`src/rtl/key_event_if.sv`:
```
// Key event bundle: the debounced key level in, single-cycle key events and the held level out.
// Ports: key_i (level, 1 = pressed); press, release_evt, long_press, repeat_evt (1-cycle pulses); held (level).
// release/repeat are SystemVerilog keywords, so those two events carry an _evt suffix.
interface key_event_if;
    logic key_i;
    logic press;
    logic release_evt;
    logic long_press;
    logic repeat_evt;
    logic held;

    // Event generator side
    modport master (
        input  key_i,
        output press,
        output release_evt,
        output long_press,
        output repeat_evt,
        output held
    );

    // Debouncer/consumer side: drives the level, consumes the events
    modport slave (
        output key_i,
        input  press,
        input  release_evt,
        input  long_press,
        input  repeat_evt,
        input  held
    );
endinterface

```
`src/rtl/key_event_gen.sv`:
```
// Turns a debounced key level into press/release/long-press/auto-repeat pulses plus a held level.
// Latency: every output is registered, 1 cycle after the clock edge that samples the causing condition.
// Backpressure: none; each pulse is 1 cycle wide and must be consumed when it is issued.
// Ports: clk, rst_n (async, active low), kif (key_event_if.master: key_i in, events and held out).
module key_event_gen #(
    parameter int   CLK_FREQ   = 100,   // MHz
    parameter int   LONG_MS    = 1000,  // >= 1
    parameter int   REPEAT_MS  = 200,   // 0 disables auto-repeat
    parameter logic INIT_VALUE = 1'b0
) (
    input logic         clk,
    input logic         rst_n,
    key_event_if.master kif
);

    localparam int TICK_CYC = CLK_FREQ * 1000;
    localparam int PW       = (TICK_CYC > 1) ? $clog2(TICK_CYC) : 1;
    localparam int MS_MAXV  = (LONG_MS > REPEAT_MS) ? LONG_MS : REPEAT_MS;
    localparam int MS_W     = (MS_MAXV > 1) ? $clog2(MS_MAXV + 1) : 1;

    localparam logic [PW-1:0]   TICK_LAST   = PW'(TICK_CYC - 1);
    localparam logic [MS_W-1:0] MS_MAX      = {MS_W{1'b1}};
    // Thresholds are matched one count early, together with the tick that would
    // complete them, so the pulse lands exactly LONG_MS / REPEAT_MS ticks after the edge.
    localparam logic [MS_W-1:0] LONG_LAST   = MS_W'(LONG_MS - 1);
    localparam logic [MS_W-1:0] REPEAT_LAST = MS_W'((REPEAT_MS > 0) ? REPEAT_MS - 1 : 0);

    typedef enum logic [1:0] {
        IDLE = 2'd0,
        HOLD = 2'd1,
        LONG = 2'd2
    } state_t;

    state_t          state, state_nxt;
    logic            key_prev;
    logic            armed;
    logic [PW-1:0]   presc, presc_nxt;
    logic [MS_W-1:0] ms_cnt, ms_nxt, ms_sat;
    logic            tick;
    logic            press_nxt, release_nxt, long_nxt, repeat_nxt;

    // A level of 1 right after reset may be a hold that began before reset, so a
    // press is only accepted once the key has been seen released since reset.
    always_ff @(posedge clk or negedge rst_n) begin
        if (!rst_n) begin
            key_prev <= INIT_VALUE;
            armed    <= 1'b0;
        end else begin
            key_prev <= kif.key_i;
            if (!kif.key_i) begin
                armed <= 1'b1;
            end
        end
    end

    always_ff @(posedge clk or negedge rst_n) begin
        if (!rst_n) begin
            state           <= IDLE;
            presc           <= '0;
            ms_cnt          <= '0;
            kif.press       <= 1'b0;
            kif.release_evt <= 1'b0;
            kif.long_press  <= 1'b0;
            kif.repeat_evt  <= 1'b0;
            kif.held        <= 1'b0;
        end else begin
            state           <= state_nxt;
            presc           <= presc_nxt;
            ms_cnt          <= ms_nxt;
            kif.press       <= press_nxt;
            kif.release_evt <= release_nxt;
            kif.long_press  <= long_nxt;
            kif.repeat_evt  <= repeat_nxt;
            kif.held        <= (state_nxt != IDLE);
        end
    end

    always_comb begin
        state_nxt   = state;
        presc_nxt   = presc;
        ms_nxt      = ms_cnt;
        press_nxt   = 1'b0;
        release_nxt = 1'b0;
        long_nxt    = 1'b0;
        repeat_nxt  = 1'b0;
        tick        = (state != IDLE) && (presc == TICK_LAST);
        // Saturate rather than wrap: with repeat disabled LONG never clears it.
        ms_sat      = (ms_cnt == MS_MAX) ? ms_cnt : ms_cnt + 1'b1;

        case (state)
            IDLE: begin
                presc_nxt = '0;
                ms_nxt    = '0;
                if (armed && kif.key_i && !key_prev) begin
                    press_nxt = 1'b1;
                    state_nxt = HOLD;
                end
            end
            HOLD, LONG: begin
                if (!kif.key_i) begin
                    // Release wins over any threshold on the same edge.
                    release_nxt = 1'b1;
                    state_nxt   = IDLE;
                    presc_nxt   = '0;
                    ms_nxt      = '0;
                end else begin
                    presc_nxt = tick ? '0 : presc + 1'b1;
                    if (tick) begin
                        ms_nxt = ms_sat;
                    end
                    if (state == HOLD) begin
                        if (tick && ms_cnt == LONG_LAST) begin
                            long_nxt  = 1'b1;
                            state_nxt = LONG;
                            ms_nxt    = '0;
                        end
                    end else if (REPEAT_MS != 0) begin
                        if (tick && ms_cnt == REPEAT_LAST) begin
                            repeat_nxt = 1'b1;
                            ms_nxt     = '0;
                        end
                    end
                end
            end
            default: begin
                state_nxt = IDLE;
                presc_nxt = '0;
                ms_nxt    = '0;
            end
        endcase
    end

endmodule
```
`src/flat_wrapper.sv`:
```
// flat-port wrapper written by rule: the top's interface ports become plain ports
module key_event_gen_flat 
#(
    parameter int   CLK_FREQ   = 100,         
    parameter int   LONG_MS    = 1000,         
    parameter int   REPEAT_MS  = 200,                            
    parameter logic INIT_VALUE = 1'b0
)
  (clk, rst_n, kif_key_i, kif_press, kif_release_evt, kif_long_press, kif_repeat_evt, kif_held);
  key_event_if kif_i ();
  input logic clk;
  input logic rst_n;
  input wire logic [$bits(kif_i.key_i)-1:0] kif_key_i;
  output wire logic [$bits(kif_i.press)-1:0] kif_press;
  output wire logic [$bits(kif_i.release_evt)-1:0] kif_release_evt;
  output wire logic [$bits(kif_i.long_press)-1:0] kif_long_press;
  output wire logic [$bits(kif_i.repeat_evt)-1:0] kif_repeat_evt;
  output wire logic [$bits(kif_i.held)-1:0] kif_held;
  assign kif_i.key_i = kif_key_i;
  assign kif_press = kif_i.press;
  assign kif_release_evt = kif_i.release_evt;
  assign kif_long_press = kif_i.long_press;
  assign kif_repeat_evt = kif_i.repeat_evt;
  assign kif_held = kif_i.held;
  key_event_gen #(.CLK_FREQ(CLK_FREQ), .LONG_MS(LONG_MS), .REPEAT_MS(REPEAT_MS), .INIT_VALUE(INIT_VALUE)) u_core (.clk(clk), .rst_n(rst_n), .kif(kif_i));
endmodule
```
`config.mk`:
```
export PLATFORM = asap7
export DESIGN_NAME = key_event_gen_flat
export DESIGN_NICKNAME = d
export VERILOG_FILES = /design/src/rtl/key_event_if.sv /design/src/rtl/key_event_gen.sv /design/src/flat_wrapper.sv
export SDC_FILE = /design/constraint.sdc
export NUM_CORES = 1
export LEC_CHECK = 0
export BUFFER_PORTS_ARGS = -buffer_cell BUFx4_ASAP7_75t_R
export CAP_MARGIN = 20
export CELL_PAD_IN_SITES_DETAIL_PLACEMENT = 1
export CELL_PAD_IN_SITES_GLOBAL_PLACEMENT = 1
export CORE_ASPECT_RATIO = 1.5
export CORE_MARGIN = 1
export CORE_UTILIZATION = 45
export CORNER = TC
export CTS_CLUSTER_SIZE = 28
export DETAILED_ROUTE_END_ITERATION = 10
export PLACE_DENSITY = 0.82
export SETUP_SLACK_MARGIN = 50.0
export SYNTH_ARGS = -nofsm -noshare
export SYNTH_HDL_FRONTEND = slang
export SYNTH_SLANG_ARGS = --single-unit
export TNS_END_PERCENT = 5
```
`constraint.sdc`:
```
# times in ps, capacitances in fF
create_clock -name clk -period 286 [get_ports clk]
set_clock_uncertainty 5 [all_clocks]
set_input_delay 14.3 -clock clk [delete_from_list [all_inputs] [get_ports clk]]
set_output_delay 14.3 -clock clk [all_outputs]
set_load 3 [all_outputs]
```
==> results of run 1 <==
power by group through the flow:
stage | registers, mW | logic, mW | clock network, mW
final | 0.0877 | 0.0249 | 0.108
after global routing | 0.0878 | 0.0264 | 0.113
after CTS | 0.0877 | 0.0244 | 0.109
after detailed placement | 0.0909 | 0.0227 | 0
after global placement | 0.0909 | 0.0224 | 0
after floorplan | 0.0915 | 0.0125 | 0
final timing paths:
| kind | startpoint | cells after the start | slack (ps) | endpoint |
|---|---|---|---|---|
| min reg2reg | u_core.armed | 1 | 46 | u_core.armed |
| max | u_core.presc[4] | 5 | -8 | u_core.presc[15] |
| min in group clk | kif_key_i | 5 | 17 | u_core.kif.release_evt |
| max reg2reg | u_core.presc[4] | 5 | -8 | u_core.presc[15] |
| max in group asynchronous | rst_n | 3 | 222 | u_core.presc[4] |
| min | rst_n | 3 | 14 | u_core.ms_cnt[6] |
through the flow:
stage	setup TNS (ps)	cell area [um^2]	setup WS, ps	power (mW)	util (%)
after floorplan	-407	29.3	-37.9	0.104	-
after global placement	-24.9	34.5	-7.05	0.113	57.3
after detailed placement	-104	34.5	-16.2	0.114	57.3
after CTS	-16.5	36.3	-5.47	0.221	60.2
after global routing	-103	36.3	-12.9	0.227	60.4
final	-21.4	36.3	-7.70	0.221	60.4
repair_timing:
action                     in CTS  in global routing
cloned                          1                  0
setup endpoints to repair      29                 31
gates resized for setup         1                  2
setup buffers                   4                  0
pin swaps                      21                 13
hold endpoints to repair       43                  0
hold buffers                    5                  0
flip-flops by register name (all words and copies together), names as in the netlist:
register	count
u_core.armed	1
u_core.ms_cnt	10
u_core.key_prev	1
u_core.kif.long_press	1
u_core.kif.held	1
u_core.presc	17
u_core.state	2
u_core.kif.press	1
u_core.kif.release_evt	1
u_core.kif.repeat_evt	1
final cells by class:
type                       count  area [um^2]  share of cell area, %
clock buffer                   8        0.948                   2.61
inverter                      19        0.831                   2.29
multi-input combinational    125         12.7                   35.0
sequential                    36         13.6                   37.5
tap                           70         2.04                   5.62
tie                           36         1.57                   4.33
timing repair buffer          51         4.59                   12.6
layout by cell type, fill, tap and decap left out, types with 2 or more instances in the layout:
master / count
BUFx6f: 2
OR5x1: 9
TIEHIx1: 36
OA21x2: 3
AND3x1: 27
BUFx3: 36
OA211x2: 3
OR4x1: 8
NAND2x1: 16
NOR3x1: 3
NOR2x1: 4
OR3x1: 13
OR2x2: 9
AND2x4: 2
OAI21x1: 8
XOR2x2: 3
BUFx4: 7
XNOR2x1: 2
AND2x2: 6
AO21x1: 2
INVx1: 19
AND4x1: 2
BUFx2: 11
DFFASRHQNx1: 36
BUFx10: 2
cells by family after synthesis:
family | Yosys count | synth area share (%)
AND/OR/NAND/NOR | 101 | 34.3
flip-flops | 36 | 49.1
buffers and inverters | 27 | 5.40
AO/OA/AOI/OAI | 18 | 7.55
XOR/XNOR | 6 | 3.56
other | 1 | 0.157
tightest hold or removal path: stages:
cell and delay, ps:
BUFx2 13, BUFx4 21, BUFx2 69
routing by layer:
metal	routed length, um	vias up	track usage, %
M7	0	-	0
M6	0	0	0
M5	13	0	2.59
M4	25	14	1.70
M3	344	66	18.7
M2	192	1147	14.6
M1	-	783	-
==> results.cfg, run 1 <==
[final_layout]
layout-drive-gt1-share_pct = 32.4
diodes = 0
fillers = 456
fin_nets = 277
syn_to_final_growth_pct = 30.7
final_cell_count_no_fill = 345

[drt]
routedWlPerCell_um = 1.67
drc = 0
vias = 2010
via_per_inst = 5.83
ant_nets = 0
firstDrtPassIters = 2
drt-initial-drc-count = 54
drt_wl_total_um = 575

[power_and_ir_drop]
internal-power_uw = 155
p_sw_share_pct = 29.7
p_per_area_nw_per_um2 = 6070
irDropWorstVdd_v = 0.00194
leakage_nw = 29.7
power_switching_uw = 65.6
seq_power_share_pct = 39.8
p_clk_share_pct = 49.0
comb_power_share_pct = 11.3

[worst_setup_path]
path_class = flop to flop
crit_arrival_ps = 326
worst-path-max-fanout = 6
cp_cell_sequence = OR5x1 > OR5x1 > OR4x1 > XNOR2x1 > AND2x2
cp_slowest_stage_delay_ps = 66
startpoint_type = flop
cp_common_cell = OR5x1
worstSetupEndpointType = flop
crit_buf_inv = 0
required_ps = 318
crit_family = simple AND/OR/NAND/NOR gates
crit_path_top_delay_cell = DFFASRHQNx1

[synthesis]
synth_top_flop_cell = DFFASRHQNx1
yosysMostFrequentCell = DFFASRHQNx1
synthTopCellsByArea = DFFASRHQNx1 (49%), AND3x1 (8.5%), NAND2x1 (5.0%)
ys_seq_area_share_pct = 49.1
yosys_register_bits = 36
avgSynthCellArea_um2 = 0.147
yosys-top-cells-count = DFFASRHQNx1 (36), AND3x1 (27), INVx1 (19)
synth_cell_types = 26
synthCells = 189
synth_top_cell_by_area = DFFASRHQNx1
synth.top_cell.area_share_pct = 49.1
netlist_area_um2 = 27.8
yosysWarnings = 1
synth-async-reset-ratio_pct = 100

[timing]
maxSlewViolCount = 0
min_period_over_period_pct = 103
worst_slew_pin_slew_ps = 162
fin_ws_ps = -7.70
rsz0062_at_grt = yes
fmax_mhz = 3400
report.final.hold_viol_count = 0
period_minus_slack_ps = 294
setup-violations-final = 5
whs_ps = 14.4
slew_headroom_pct = 49.3

[global_routing]
grt_max_degree = 37
grt_overflow_total = 0
grt_pass1_wl_um = 950
grt.total_usage_pct = 7.83
grt_pass1_vias = 2076

[place]
placedCellCount = 327
dpl.hpwl_um = 423
gp_congestion = 0.525
port_buffers = 7

[clock_network]
cts_tree = built
clock_path_buffers = 2
cts-root-buf = BUFx2
clk_pin_slew_ps = 35
numCtsBuffers = 5
htreeDepth = 2
clk_latency_ps = 54
cts.sinks = 36

[floorplan]
core_area_um2 = 60.2
die_area_um2 = 97.9
ioPinCount = 8
die_width_um = 8.42
die_h_um = 11.6
start_util_pct = 46.2
num_rows = 35

[run_status]
violations = negative setup slack
outcome = finished, violations left

[hold_path]
min_path_type = input pin to async pin

[flow_run]
cap_viol_max_count = 0
(Power assumes the default switching activity.)
==> run 2, diff against run 1 <==
--- a/config.mk
+++ b/config.mk
@@ -7,5 +7,4 @@
 export LEC_CHECK = 0
 export BUFFER_PORTS_ARGS = -buffer_cell BUFx4_ASAP7_75t_R
-export CAP_MARGIN = 20
 export CELL_PAD_IN_SITES_DETAIL_PLACEMENT = 1
 export CELL_PAD_IN_SITES_GLOBAL_PLACEMENT = 1
==> constraint.sdc (replaced) <==
# times in ps, capacitances in fF
create_clock -name clk -period 286 [get_ports clk]
set_clock_uncertainty 5 [all_clocks]
set_input_delay 0 -clock clk [delete_from_list [all_inputs] [get_ports clk]]
set_output_delay 0 -clock clk [all_outputs]
set_load 3 [all_outputs]
==> run 2 against run 1 <==
- non-clock buffer count unchanged
- clock power about the same
- sequential power hardly changed
- final area unchanged
- critical path type unchanged
- routed wire length is the same
- global-route usage unchanged
- flip-flop and latch count is the same
- critical endpoint unchanged
- setup slack worse by 0.85 ps
- largest cell class unchanged
- the run still ends with negative setup slack unresolved
- largest power group unchanged
- fmax down 0.29%
==> results.cfg, run 2 (same netlist as run 1, synthesis figures left out) <==
[power_and_ir_drop]
comb_power_share_pct = 11.3
internal-power_uw = 155
p_per_area_nw_per_um2 = 6060
p_sw_share_pct = 29.6
p_clk_share_pct = 48.9
total_power_uw = 220
irDropWorstVdd_v = 0.00194
seq_power_share_pct = 39.8
leakage_nw = 29.7
power_switching_uw = 65.2

[drt]
ant_nets = 0
drt_wl_total_um = 575
routedWlPerCell_um = 1.67
firstDrtPassIters = 2
drc = 0
via_per_inst = 5.77
drt-initial-drc-count = 50
vias = 1989

[timing]
setup-violations-final = 6
maxSlewViolCount = 0
whs_ps = 0.0444
report.final.hold_viol_count = 0
fin_ws_ps = -8.55
worst_slew_pin_slew_ps = 162
rsz0062_at_grt = yes
slew_headroom_pct = 49.4
fmax_mhz = 3400
period_minus_slack_ps = 295
min_period_over_period_pct = 103

[worst_setup_path]
cp_cell_sequence = OR5x1 > OR5x1 > OR4x1 > XNOR2x1 > AND2x2
startpoint_type = flop
worstSetupEndpointType = flop
crit_arrival_ps = 327
worst-path-max-fanout = 6
path_class = flop to flop
cp_common_cell = OR5x1
cp_slowest_stage_delay_ps = 66
required_ps = 318
crit_path_top_delay_cell = DFFASRHQNx1

[final_layout]
top_regs = u_core.presc (17), u_core.ms_cnt (10), u_core.state (2)
fillers = 456
diodes = 0
fin_util_pct = 60.4
layout_common_cells = BUFx3 (36), DFFASRHQNx1 (36), TIEHIx1 (36)
largest_reg_flops = 17
fin_nets = 277
regMostFlops = u_core.presc
layout-drive-gt1-share_pct = 32.4
syn_to_final_growth_pct = 30.7

[floorplan]
ioPinCount = 8
core_area_um2 = 60.2
die_width_um = 8.42
start_util_pct = 46.2
num_rows = 35
die_h_um = 11.6
die_area_um2 = 97.9

[clock_network]
clk_latency_ps = 54
htreeDepth = 2
clk_pin_slew_ps = 35
cts.sinks = 36
numCtsBuffers = 5
clock_path_buffers = 2
cts-root-buf = BUFx2
cts_tree = built

[run_status]
violations = negative setup slack
outcome = finished, violations left

[global_routing]
grt.total_usage_pct = 7.83
grt_overflow_total = 0
grt_max_degree = 37
grt_pass1_vias = 2071
grt_pass1_wl_um = 950

[flow_run]
cap_viol_max_count = 0

[place]
gp_congestion = 0.525
port_buffers = 7
dpl.hpwl_um = 423

[hold_path]
min_path_type = input pin to async pin
==> run 2: cell counts in the layout (fill, tap and decap cells not counted) <==
Identical to the previous run, type by type.
==> run 2: per-layer routing <==
layer,wire (um),vias up,GRT usage [%]
M6,0,0,0
M7,0,-,0
M1,-,783,-
M5,13,0,2.59
M4,24,14,1.70
M3,347,57,18.7
M2,190,1135,14.6
==> run 2: metrics by stage <==
step,worst slack (ps),instances,cell area [um^2],TNS [ps]
finish,-8.55,345,36.3,-24.1
global route,-12.9,345,36.3,-103
CTS,-5.47,345,36.3,-16.5
detailed placement,-16.2,327,34.5,-104
global placement,-7.05,327,34.5,-24.9
floorplan,-37.9,224,29.3,-407
==> run 2: worst paths after layout <==
| path | start | end | slack (ps) | cells after the start |
|---|---|---|---|---|
| setup reg to reg | u_core.presc[4] | u_core.presc[15] | -9 | 5 |
| setup / recovery | u_core.presc[4] | u_core.presc[15] | -9 | 5 |
| max in group asynchronous | rst_n | u_core.presc[4] | 236 | 3 |
| min in group clk | kif_key_i | u_core.key_prev | 8 | 4 |
| hold / removal | rst_n | u_core.ms_cnt[6] | 0.04 | 3 |
| hold reg to reg | u_core.armed | u_core.armed | 46 | 1 |
==> run 2: layout make-up <==
| type | count | area [um^2] | share of cell area [%] |
|---|---|---|---|
| inverter | 19 | 0.831 | 2.29 |
| sequential | 36 | 13.6 | 37.5 |
| tie | 36 | 1.57 | 4.33 |
| tap | 70 | 2.04 | 5.62 |
| clock buffer | 8 | 0.948 | 2.61 |
| timing repair buffer | 51 | 4.59 | 12.6 |
| multi-input combinational | 125 | 12.7 | 35.0 |
==> run 2: power by group through the flow <==
stage                     clock network [mW]  registers, mW  logic (mW)
after floorplan                            0         0.0915      0.0125
after global placement                     0         0.0909      0.0224
after detailed placement                   0         0.0909      0.0227
after CTS                              0.109         0.0877      0.0244
after global routing                   0.113         0.0878      0.0264
final                                  0.108         0.0877      0.0249
==> run 2: critical path: cells and delay by family, from the launching register on <==
| family | cells | cell delay [ps] |
|---|---|---|
| flip-flops | 1 | 66 |
| AND/OR/NAND/NOR | 4 | 192 |
| XOR/XNOR | 1 | 16 |
==> run 2: timing repair <==
action                     4_1_cts  5_1_grt
pin swaps                       21       13
hold buffers                     5        0
cloned                           1        0
setup buffers                    4        0
setup endpoints to repair       29       31
hold endpoints to repair        45        0
gates resized for setup          1        2
==> run 3, diff against run 2 <==
ABC_AREA = 1   (was default)
CORE_UTILIZATION = 46   (was 45)
PLACE_DENSITY = 0.84   (was 0.82)
clock period = 240 ps   (was 286 ps; I/O delays follow)
==> run 3 against run 2 <==
- the run still ends with negative setup slack unresolved
- count of clock-buffer cells in the layout decreased by 1
- flip-flop and latch count unchanged
- non-clock buffer count increased by 48
- synthesized cell count increased by 57%
- fmax increased by 9.3%
- combinational power increased by 67%
- final cell count increased by 50%
- global-route usage increased by 2.6 points
- sequential power increased by 21%
==> results.cfg, run 3 <==
[timing]
report.final.hold_viol_count = 0
fmax_mhz = 3710
min_period_over_period_pct = 112
whs_ps = 0.418
rsz0062_at_grt = yes
fin_ws_ps = -29.6
maxSlewViolCount = 0
slew_headroom_pct = 47.6
period_minus_slack_ps = 270
setup-violations-final = 31
worst_slew_pin_slew_ps = 168

[synthesis]
synth-compound-area-share_pct = 9.43
synth_top_cell_by_area = DFFASRHQNx1
synth_comb_area_leader = simple AND/OR/NAND/NOR gates
yosys-top-cells-count = NOR2x1 (53), NAND2x1 (45), INVx1 (41)
synthCells = 296
netlist_area_um2 = 38.9
yosysWarnings = 1
synth.top_cell.area_share_pct = 35.0
synth-async-reset-ratio_pct = 100
avgSynthCellArea_um2 = 0.132
synth_top_flop_cell = DFFASRHQNx1
synthAdderAreaFrac_pct = 0
synth_cell_types = 30
yosys_register_bits = 36
synthTopCellsByArea = DFFASRHQNx1 (35%), NOR2x1 (12%), NAND2x1 (10%)
synth_xor_area_share_pct = 2.06
yosys.area_share.simple_pct = 45.8
ys_seq_area_share_pct = 35.0
yosysMostFrequentCell = NOR2x1

[clock_network]
htreeDepth = 2
cts-root-buf = BUFx4
numCtsBuffers = 5
cts_tree = built
clock_path_buffers = 2
clk_latency_ps = 57
clk_pin_slew_ps = 24
cts.sinks = 36

[worst_setup_path]
regToRegStartpoint = u_core.presc[4]
worst-path-max-fanout = 6
crit_arrival_ps = 304
rrSetupSlack_ps = -30
path_class = flop to flop
worstReg2RegEnd = u_core.presc[10]
reg2reg_depth = 7
startpoint_type = flop
worstSetupEndpointType = flop
required_ps = 274

[drt]
via_per_inst = 5.79
vias = 2986
drt-initial-drc-count = 29
ant_nets = 0
drt_wl_total_um = 1000
routedWlPerCell_um = 1.94
drc = 0
firstDrtPassIters = 3

[place]
port_buffers = 7
dpl.hpwl_um = 691
placed_cell_area_um2 = 50.7
gp_congestion = 0.559

[final_layout]
final_common_cell = BUFx3
largest_reg_flops = 17
syn_to_final_growth_pct = 36.6
fillers = 663
top_regs = u_core.presc (17), u_core.ms_cnt (10), u_core.state (2)
layout_common_cells = BUFx3 (78), NOR2x1 (49), NAND2x1 (45)
fin_nets = 436
fin_util_pct = 64.5
final_area_um2 = 53.2
regArea_um2 = 13.6
regMostFlops = u_core.presc
diodes = 0
layout-drive-gt1-share_pct = 39.9
multi_input_area_um2 = 23.2

[floorplan]
die_h_um = 13.3
die_area_um2 = 126
ioPinCount = 8
core_area_um2 = 82.5
start_util_pct = 47.2
die_width_um = 9.51
num_rows = 41

[global_routing]
grt_pass1_wl_um = 1600
grt_overflow_total = 0
grt.total_usage_pct = 10.5
grt_max_degree = 37
grt_pass1_vias = 3054

[flow_run]
cap_viol_max_count = 0

[power_and_ir_drop]
total_power_uw = 272
p_per_area_nw_per_um2 = 5110
irDropWorstVdd_v = 0.00209
leakage_nw = 49.7

[hold_path]
min_path_type = input pin to async pin

[run_status]
violations = negative setup slack
outcome = finished, violations left
==> run 3: stage by stage <==
| stage | TNS [ps] | setup slack [ps] | cells |
|---|---|---|---|
| global placement | -437 | -22.8 | 497 |
| floorplan | -626 | -31.6 | 331 |
| global route | -928 | -38.7 | 516 |
| detailed placement | -575 | -28.4 | 497 |
| CTS | -542 | -25.9 | 515 |
| finish | -688 | -29.6 | 516 |
==> run 3: kinds of logic after synthesis <==
kind of cell | Yosys count
buffers and inverters | 54
AO/OA/AOI/OAI | 33
other | 1
flip-flops | 36
XOR/XNOR | 5
AND/OR/NAND/NOR | 167
==> run 3: repair_timing <==
action	CTS	global route
hold endpoints to repair	43	0
resized for setup	11	2
cloned	1	0
pin swaps	21	9
hold buffers	5	0
endpoints found under the setup margin	32	32
setup buffers	4	1
==> run 3: final cells by class <==
type	count	share of cell area [%]
Multi-Input combinational cell	206	43.5
Sequential cell	36	25.7
Timing Repair Buffer	99	17.3
Tap cell	82	4.49
Inverter	49	4.41
Tie cell	36	2.96
Clock buffer	7	1.48
Clock inverter	1	0.137
==> run 3: worst max-delay path, cell delays in order (launching register included) <==
cell and delay, ps:
DFFASRHQNx1 71, BUFx3 28, NOR2x2 14, NAND3x2 20, NOR3x2 32, NOR2x2 24, BUFx6f 26, AND3x2 28
==> run 3: where the power goes <==
group | leakage, nW | total, mW | internal (mW) | switching (mW)
clock | 1.05 | 0.124 | 0.0608 | 0.0629
combinational | 43.4 | 0.0417 | 0.0151 | 0.0266
sequential | 5.24 | 0.106 | 0.104 | 0.00192
total | 49.7 | 0.272 | 0.180 | 0.0914
==> run 3: worst max-delay path by stage <==
stage | start | to | slack (ps) | depth (start not counted)
after floorplan | u_core.presc[14] | u_core.ms_cnt[1] | -32 | 7
after global placement | u_core.presc[11] | u_core.ms_cnt[2] | -23 | 7
after detailed placement | u_core.presc[11] | u_core.ms_cnt[2] | -28 | 7
after CTS | u_core.state[0] | u_core.ms_cnt[2] | -26 | 9
after global routing | u_core.presc[11] | u_core.ms_cnt[1] | -39 | 7
final | u_core.presc[4] | u_core.presc[10] | -30 | 7
==> run 3: routing by layer <==
metal  up-vias  track usage (%)  routed length [um]
M7           -                0                   0
M6           0                0                   0
M5           0             3.57                  36
M4          25             1.69                  43
M3         127             26.6                 628
M2        1690             17.9                 295
M1        1144                -                   -
